--- src/rtl/wave_scheduler_if.sv ---
// Bundles the wave scheduler's control, generator and DAC-side signals.
// The master side (sequencer/testbench) drives controls and generator data;
// the slave side (wave_scheduler) drives enables, restarts and the DAC path.
interface wave_scheduler_if #(
    parameter int NUM_SRC = 4,
    parameter int DIV_W   = 16
);
    logic [DIV_W-1:0]     div;
    logic                 run;
    logic                 burst;
    logic [1:0]           sel_req;
    logic                 sel_valid;
    logic                 sel_ack;
    logic [8*NUM_SRC-1:0] src_data;
    logic [NUM_SRC-1:0]   src_en;
    logic [NUM_SRC-1:0]   src_clr;
    logic [7:0]           dac_out;
    logic                 dac_valid;
    logic                 frame_start;
    logic                 busy;
    logic [1:0]           active_sel;

    modport master (
        output div, run, burst, sel_req, sel_valid, src_data,
        input  sel_ack, src_en, src_clr, dac_out, dac_valid, frame_start, busy, active_sel
    );

    modport slave (
        input  div, run, burst, sel_req, sel_valid, src_data,
        output sel_ack, src_en, src_clr, dac_out, dac_valid, frame_start, busy, active_sel
    );
endinterface

--- src/rtl/wave_scheduler.sv ---
// Sequences up to four waveform generators onto the shared 8-bit DAC.
// A sample-rate divider paces the active generator; source changes are
// deferred to frame boundaries so a displayed trace never mixes sources.
module wave_scheduler #(
    parameter int NUM_SRC   = 4,
    parameter int DIV_W     = 16,
    parameter int FRAME_LEN = 256
) (
    input  logic              clk,
    input  logic              reset,
    wave_scheduler_if.slave   bus
);
    localparam int CNT_W = $clog2(FRAME_LEN);

    typedef enum logic [1:0] {
        IDLE  = 2'd0,
        PRIME = 2'd1,
        RUN   = 2'd2
    } state_t;

    state_t             state, next_state;
    logic [DIV_W-1:0]   div_l;
    logic [DIV_W-1:0]   div_cnt;
    logic [CNT_W-1:0]   sample_cnt;
    logic               pend_valid;
    logic [1:0]         pend_sel;
    logic [1:0]         active_sel;
    logic [7:0]         dac_out;
    logic               dac_valid;
    logic               frame_start;

    logic               tick;
    logic               frame_end;
    logic               sel_legal;
    logic               pend_eff;
    logic [1:0]         clr_sel;
    logic [7:0]         cur_data;
    logic [NUM_SRC-1:0] src_en;
    logic [NUM_SRC-1:0] src_clr;
    logic               sel_ack;

    // Out-of-range selections are dropped without touching the pending slot.
    assign sel_legal = bus.sel_valid && (int'(bus.sel_req) < NUM_SRC);
    // A request arriving on the frame-end cycle counts toward that decision.
    assign pend_eff  = pend_valid || sel_legal;
    assign tick      = (state == RUN) && (div_cnt == div_l);
    assign frame_end = tick && (sample_cnt == CNT_W'(FRAME_LEN - 1));
    // The restart goes to the generator that is about to become active.
    assign clr_sel   = pend_valid ? pend_sel : active_sel;

    // State register.
    always_ff @(posedge clk or posedge reset) begin
        // NOTE: sequential state uses non-blocking assignments so every flop
        // samples pre-edge values regardless of block ordering.
        if (reset) state <= IDLE;
        else       state <= next_state;
    end

    // Next-state decode plus the cycle-exact strobes (enable, restart, ack).
    always_comb begin
        // NOTE: every output gets a default first so no path infers a latch.
        next_state = state;
        sel_ack    = 1'b0;
        src_en     = '0;
        src_clr    = '0;
        case (state)
            IDLE: begin
                if (bus.run || bus.burst) next_state = PRIME;
            end
            PRIME: begin
                next_state = RUN;
                sel_ack    = pend_valid;
                for (int i = 0; i < NUM_SRC; i++) src_clr[i] = (clr_sel == 2'(i));
            end
            RUN: begin
                for (int i = 0; i < NUM_SRC; i++) src_en[i] = tick && (active_sel == 2'(i));
                if (frame_end) begin
                    if (pend_eff)     next_state = PRIME;
                    else if (bus.run) next_state = RUN;
                    else              next_state = IDLE;
                end
            end
            default: next_state = IDLE;
        endcase
    end

    // Source mux: pick the active generator's byte out of the packed bus.
    always_comb begin
        cur_data = 8'd0;
        for (int i = 0; i < NUM_SRC; i++) begin
            if (active_sel == 2'(i)) cur_data = bus.src_data[8*i +: 8];
        end
    end

    // Datapath: pending selection, divider, sample counter and DAC capture.
    always_ff @(posedge clk or posedge reset) begin
        if (reset) begin
            div_l       <= '0;
            div_cnt     <= '0;
            sample_cnt  <= '0;
            pend_valid  <= 1'b0;
            pend_sel    <= 2'd0;
            active_sel  <= 2'd0;
            dac_out     <= 8'd128;
            dac_valid   <= 1'b0;
            frame_start <= 1'b0;
        end else begin
            dac_valid   <= 1'b0;
            frame_start <= 1'b0;

            // A fresh request always wins over the PRIME consuming the old one.
            if (sel_legal) begin
                pend_sel   <= bus.sel_req;
                pend_valid <= 1'b1;
            end else if (state == PRIME) begin
                pend_valid <= 1'b0;
            end

            case (state)
                IDLE: begin
                    dac_out <= 8'd128;
                end
                PRIME: begin
                    if (pend_valid) active_sel <= pend_sel;
                    div_l      <= bus.div;
                    div_cnt    <= '0;
                    sample_cnt <= '0;
                end
                RUN: begin
                    if (tick) begin
                        div_cnt     <= '0;
                        dac_out     <= cur_data;
                        dac_valid   <= 1'b1;
                        frame_start <= (sample_cnt == '0);
                        sample_cnt  <= sample_cnt + 1'b1;
                    end else begin
                        div_cnt <= div_cnt + 1'b1;
                    end
                end
                default: ;
            endcase
        end
    end

    assign bus.src_en      = src_en;
    assign bus.src_clr     = src_clr;
    assign bus.sel_ack     = sel_ack;
    assign bus.dac_out     = dac_out;
    assign bus.dac_valid   = dac_valid;
    assign bus.frame_start = frame_start;
    assign bus.busy        = (state != IDLE);
    assign bus.active_sel  = active_sel;
endmodule

--- src/flat_wrapper.sv ---
// flat-port wrapper written by rule: the top's interface ports become plain ports
module wave_scheduler_flat 
#(
    parameter int NUM_SRC   = 4,
    parameter int DIV_W     = 16,
    parameter int FRAME_LEN = 256
)
  (clk, reset, bus_div, bus_run, bus_burst, bus_sel_req, bus_sel_valid, bus_src_data, bus_sel_ack, bus_src_en, bus_src_clr, bus_dac_out, bus_dac_valid, bus_frame_start, bus_busy, bus_active_sel);
  wave_scheduler_if #(.NUM_SRC(NUM_SRC), .DIV_W(DIV_W)) bus_i ();
  input  logic clk;
  input  logic reset;
  input wire logic [$bits(bus_i.div)-1:0] bus_div;
  input wire logic [$bits(bus_i.run)-1:0] bus_run;
  input wire logic [$bits(bus_i.burst)-1:0] bus_burst;
  input wire logic [$bits(bus_i.sel_req)-1:0] bus_sel_req;
  input wire logic [$bits(bus_i.sel_valid)-1:0] bus_sel_valid;
  input wire logic [$bits(bus_i.src_data)-1:0] bus_src_data;
  output wire logic [$bits(bus_i.sel_ack)-1:0] bus_sel_ack;
  output wire logic [$bits(bus_i.src_en)-1:0] bus_src_en;
  output wire logic [$bits(bus_i.src_clr)-1:0] bus_src_clr;
  output wire logic [$bits(bus_i.dac_out)-1:0] bus_dac_out;
  output wire logic [$bits(bus_i.dac_valid)-1:0] bus_dac_valid;
  output wire logic [$bits(bus_i.frame_start)-1:0] bus_frame_start;
  output wire logic [$bits(bus_i.busy)-1:0] bus_busy;
  output wire logic [$bits(bus_i.active_sel)-1:0] bus_active_sel;
  assign bus_i.div = bus_div;
  assign bus_i.run = bus_run;
  assign bus_i.burst = bus_burst;
  assign bus_i.sel_req = bus_sel_req;
  assign bus_i.sel_valid = bus_sel_valid;
  assign bus_i.src_data = bus_src_data;
  assign bus_sel_ack = bus_i.sel_ack;
  assign bus_src_en = bus_i.src_en;
  assign bus_src_clr = bus_i.src_clr;
  assign bus_dac_out = bus_i.dac_out;
  assign bus_dac_valid = bus_i.dac_valid;
  assign bus_frame_start = bus_i.frame_start;
  assign bus_busy = bus_i.busy;
  assign bus_active_sel = bus_i.active_sel;
  wave_scheduler #(.NUM_SRC(NUM_SRC), .DIV_W(DIV_W), .FRAME_LEN(FRAME_LEN)) u_core (.clk(clk), .reset(reset), .bus(bus_i));
endmodule
--- config.mk ---
export PLATFORM = ihp-sg13g2
export DESIGN_NAME = wave_scheduler_flat
export DESIGN_NICKNAME = d
export VERILOG_FILES = /design/src/rtl/wave_scheduler_if.sv /design/src/rtl/wave_scheduler.sv /design/src/flat_wrapper.sv
export SDC_FILE = /design/constraint.sdc
export NUM_CORES = 1
export LEC_CHECK = 0
export BUFFER_PORTS_ARGS = -buffer_cell sg13g2_buf_4
export CELL_PAD_IN_SITES_DETAIL_PLACEMENT = 0
export CELL_PAD_IN_SITES_GLOBAL_PLACEMENT = 1
export CORE_UTILIZATION = 44
export DETAILED_ROUTE_END_ITERATION = 6
export HOLD_SLACK_MARGIN = 0.03
export PLACE_DENSITY_LB_ADDON = 0.1
export SLEW_MARGIN = 20
export SYNTH_ARGS = -nofsm -noshare
export SYNTH_HDL_FRONTEND = slang
export SYNTH_SLANG_ARGS = --single-unit
--- constraint.sdc ---
create_clock -name clk -period 1.6 [get_ports clk]
set_input_delay 0.08 -clock clk [delete_from_list [all_inputs] [get_ports clk]]
set_output_delay 0.08 -clock clk [all_outputs]
set_load 0.005 [all_outputs]
-- After elaboration in Yosys (flattened, before gate mapping)
Index checks and enable logic that the tools add are counted.
- bits in registers: 57
- input port bits: 55
- word-level logic and storage cells: 69
- add/sub/neg operators: 2
- equality and inequality tests: 13
- multiplexer cells: 25
- reduce and logical (&&, ||, !) cells: 19
- operators with widths (cell ; count):
    $mux 8 ; 6
    $pmux 16 s2 ; 1
    $pmux 8 s2 ; 2
    $add 16x1->16 const B ; 1
    $eq 16x16->1 ; 1
    $mux 16 ; 1
    $eq 2x2->1 const B ; 5
    $mux 2 ; 5
    $add 8x1->8 const B ; 1
    $eq 8x8->1 const B ; 1
    $logic_not 8->1 ; 1
    $mux 4 ; 2
    $reduce_bool 2->1 ; 4
    $mux 1 ; 7
    $eq 2x1->1 const B ; 3
    $logic_and 1x1->1 ; 6
    $logic_not 2->1 ; 3
    $ne 2x1->1 const B ; 3
    $pmux 2 s3 ; 1
    $reduce_and 2->1 ; 3
    $logic_or 1x1->1 ; 2

-- Depth between registers and ports, before layout
- depth in word-level cells: 7
- depth in mapped cells: 10
- gate-level depth less buffers: 7

-- Least setup slack after synthesis
OpenSTA, ideal clock, no wires.
- path kind: register to register
- from: reg u_core.div_cnt[12]
- to: reg u_core.sample_cnt[2]
- library setup time: 0.127 ns
- arrival: 1.206 ns
- data required time: 1.473 ns
- slack: 0.267 ns
- stages on the path, launching flop included: 9
- cells stage by stage: dfrbpq_1 xor2_1 nor4_1 and4_1 buf_2 nand2_2 buf_2 o21ai_1 a21oi_1
- cells in the longest elaborated chain, start to end: 4
- RTL lines (item ; line ; source):
    from (decl) ; wave_scheduler.sv:23 ; logic [DIV_W-1:0] div_cnt;
    from (signal assigned) ; wave_scheduler.sv:137 ; div_cnt <= div_cnt + 1'b1;
    $eq 16x16->1 ; wave_scheduler.sv:46 ; assign tick = (state == RUN) && (div_cnt == div_l);
    $logic_and 1x1->1 ; wave_scheduler.sv:46 ;
    $ne 2x1->1 (no source line) ; -- ;
    $reduce_and 2->1 (no source line) ; -- ;
    to (signal assigned) ; wave_scheduler.sv:135 ; sample_cnt <= sample_cnt + 1'b1;
    to (decl) ; wave_scheduler.sv:24 ; logic [CNT_W-1:0] sample_cnt;
Every way passes these cells.
A chain may end at the register's enable or synchronous reset.

-- Final worst setup path
- from: reg u_core.div_cnt[2]
- to: out bus_src_en[0]
- cells in the longest elaborated chain, start to end: 4
- RTL lines (item ; line ; source):
    $eq 16x16->1 ; wave_scheduler.sv:46 ;
    $logic_and 1x1->1 ; wave_scheduler.sv:46 ;
    $logic_and 1x1->1 ; wave_scheduler.sv:76 ; for (int i = 0; i < NUM_SRC; i++) src_en[i] = tick && (active_sel == 2'(i));
    $mux 4 ; wave_scheduler.sv:66 ; case (state)
    to (decl) ; flat_wrapper.sv:19 ; output wire logic [$bits(bus_i.src_en)-1:0] bus_src_en;
Every way passes these cells.

==> impl_metrics.tcl <==
set metrics [dict create \
    yosys.area_share.simple_pct 18.29 \
    num_antenna_cells 0 \
    worstMarginPinSlew_ns 0.2873 \
    max_freq_mhz 657.7 \
    hpwl_mm 9.706 \
    die_x_um 150.6 \
    p_per_area_nw_per_um2 659.9 \
    drt-vias-per-instance 5.872 \
    synth_nets 403 \
    relSlewSlack_pct 88.54 \
    drive_gt1_share_pct 23.45 \
    core-area_um2 13060 \
    muxShareOfSynthArea_pct 11.66 \
    ioPinCount 77 \
    grt.total_usage_pct 8.101 \
    yosys_warnings 1 \
    grt_pass1_vias 3129 \
    cp.arrival_ns 1.44 \
    post-route-min-period_ns 1.520 \
    clkTransAtPathRegs_ns 0.03 \
    vdd_drop_max_mv 9.414 \
    antenna_found_initial 0 \
    mostFrequentLayoutCells "buf_4, a21oi_1, dfrbpq_1" \
    wl_metal4_um 150 \
    num_rows 30 \
    fin_util_pct 61.35 \
    die_area_um2 22690 \
    tap_cells 0 \
    drt_iter0_drc 172 \
    power.total_mw 5.289 \
    path_class "flop to output pin" \
    drv_cap 0 \
    tritoncts "done" \
    crit_chain "xor2_1, nor4_2, and4_1, nand2_2, buf_4, nor3_1, buf_4" \
    wl_metal2_mm 6.706 \
    drcViolationCount 0 \
    rsz0062_at_grt "yes" \
    slowest_stage "and4_1" \
    grt_overflow 0 \
    h-tree-depth 4 \
    wl_metal3_mm 5.795 \
    crit_family "simple AND/OR/NAND/NOR gates" \
    grt_max_degree 17 \
    synth.avg_cell_area_um2 16.90 \
    hold_class "input port to async pin" \
    die_y_um 150.6 \
    post-route-period-util_pct 95.03 \
    finalHoldViolCount 0 \
    insertion_delay_ns 0.33 \
    cp_num_buf_inv 2 \
    rr_worst_depth 7 \
    ys_types 33 \
    nets 549 \
    path_common_cell "buf_4" \
    synth_area_um2 5882 \
    max_stage_delay_ns 0.21 \
    hold_slack_ns 0.09079 \
    gp_congestion 0.5118 \
    required_ns 1.52 \
    status "finished with violations" \
    ant_nets 0 \
    dr.pass1.iters 4 \
    ys_ff_latch 57 \
    start_kind "flop" \
    grt_first_pass_wirelength_mm 20.45 \
    ys_seq_area_share_pct 47.47 \
    maxSlewViolCount 0 \
    cts_buffer_depth 2 \
    yosys_most_used_dff "dfrbpq_1" \
    final_common_cell "buf_4" \
    violations "max-fanout violations" \
    num_vias 2930 \
    critPathCaptureType "output pin" \
    drv_fanout 1 \
    root_buffer "buf_4" \
    fill_cells 673 \
    avgRoutedWirePerCell_um 25.35 \
    synth_xor_area_share_pct 4.195 \
    worstPathMaxFanout 6 \
    setup_viol 0 \
    p_leak_nw 376.4 \
    syn_inst 348 \
    totalWireLength_mm 12.65 \
    portBuffers 76 \
    cts-buffers-inserted 17 \
    synth-compound-area-share_pct 12.89 \
    finClkSkew_ns 0.005323 \
    syn2layout_area_growth_pct 36.24 \
    cp_num_cells 7 \
    initial_core_util_pct 45.03 \
    cts.sinks 57 \
    synth_comb_area_leader "simple AND/OR/NAND/NOR gates" \
]
[flip-flops by register name (all words and copies together), names as in the netlist]
signal / flops
u_core.bus.active_sel: 2
u_core.pend_valid: 1
u_core.bus.dac_out: 8
u_core.state: 2
u_core.bus.frame_start: 1
u_core.bus.dac_valid: 1
u_core.sample_cnt: 8
u_core.pend_sel: 2
u_core.div_l: 16
u_core.div_cnt: 16
[stage by stage]
stage          TNS (ns)  area [um^2]  instances  setup slack [ns]
2_1_floorplan         0         5882        348            0.2670
3_3_place_gp          0         7134        447           0.01639
3_5_place_dp          0         7134        447           0.03631
4_1_cts               0         7949        494          0.004905
5_1_grt        -0.04394         8014        499          -0.02807
6_report              0         8014        499           0.07952
[layer usage]
layer	vias to the layer above	GRT usage, %	share of wire, %
Metal5	-	0	0
Metal4	0	0.02038	1.2
Metal3	42	12.84	46
Metal2	1331	20.38	53
Metal1	1557	-	-
[power by group]
| part | internal (mW) | total (mW) | switching (mW) |
|---|---|---|---|
| sequential | 2.35 | 2.56 | 0.217 |
| clock | 0.765 | 1.19 | 0.428 |
| combinational | 0.852 | 1.53 | 0.679 |
| total | 3.96 | 5.29 | 1.32 |
[logic make-up after synthesis]
family	count (synthesis)
flip-flops	57
AO/OA/AOI/OAI	80
XOR/XNOR	17
AND/OR/NAND/NOR	121
multiplexers	29
buffers and inverters	44
[synth_stat cells (2+ instances only)]
cell type	n	area, um^2
inv_1	25	136.1
or3_1	2	25.40
and3_1	3	38.10
nand4_1	6	65.32
and4_1	2	29.03
or2_1	3	27.22
nor2_1	15	108.9
nand3_1	7	63.50
nand3b_1	4	50.80
nor3_1	16	145.2
and2_1	13	117.9
nand2b_1	3	27.22
mux4_1	8	304.8
mux2_1	21	381.0
xor2_1	13	188.7
buf_2	3	27.22
buf_8	2	47.17
o21ai_1	19	172.4
a21o_1	5	63.50
dfrbpq_1	57	2792
nand2_1	38	275.8
a21oi_1	52	471.7
a22oi_1	2	21.70
buf_1	12	87.09
nor4_1	6	65.32
xnor2_1	4	58.06
[what timing repair did]
item | 4_1_cts | 5_1_grt
hold buffers | 21 | 0
gates resized for setup | 5 | 8
pin swaps | 3 | 3
endpoints found under the setup margin | 4 | 16
setup buffers | 2 | 5
cloned | 0 | 0
hold endpoints to repair | 20 | 0
[worst paths after layout]
kind                                       startpoint  slack (ns)               endpoint
worst max-delay path                u_core.div_cnt[2]        0.08          bus_src_en[0]
max in group asynchronous                       reset        1.04        u_core.div_l[0]
min in group clk                     bus_src_data[20]        0.09  u_core.bus.dac_out[4]
worst max register to register      u_core.div_cnt[2]        0.11     u_core.div_cnt[13]
worst min register to register  u_core.bus.dac_out[7]        0.30  u_core.bus.dac_out[7]
worst min-delay path                            reset        0.09      u_core.div_cnt[1]
[final cells by class]
type	count	area, um^2	share of cell area, %
clock inverter	7	38.10	0.4754
sequential	57	2801	34.96
timing repair buffer	145	1831	22.84
inverter	26	148.8	1.856
multi-input combinational	247	2803	34.98
clock buffer	17	391.9	4.890
(Power assumes the default switching activity.)
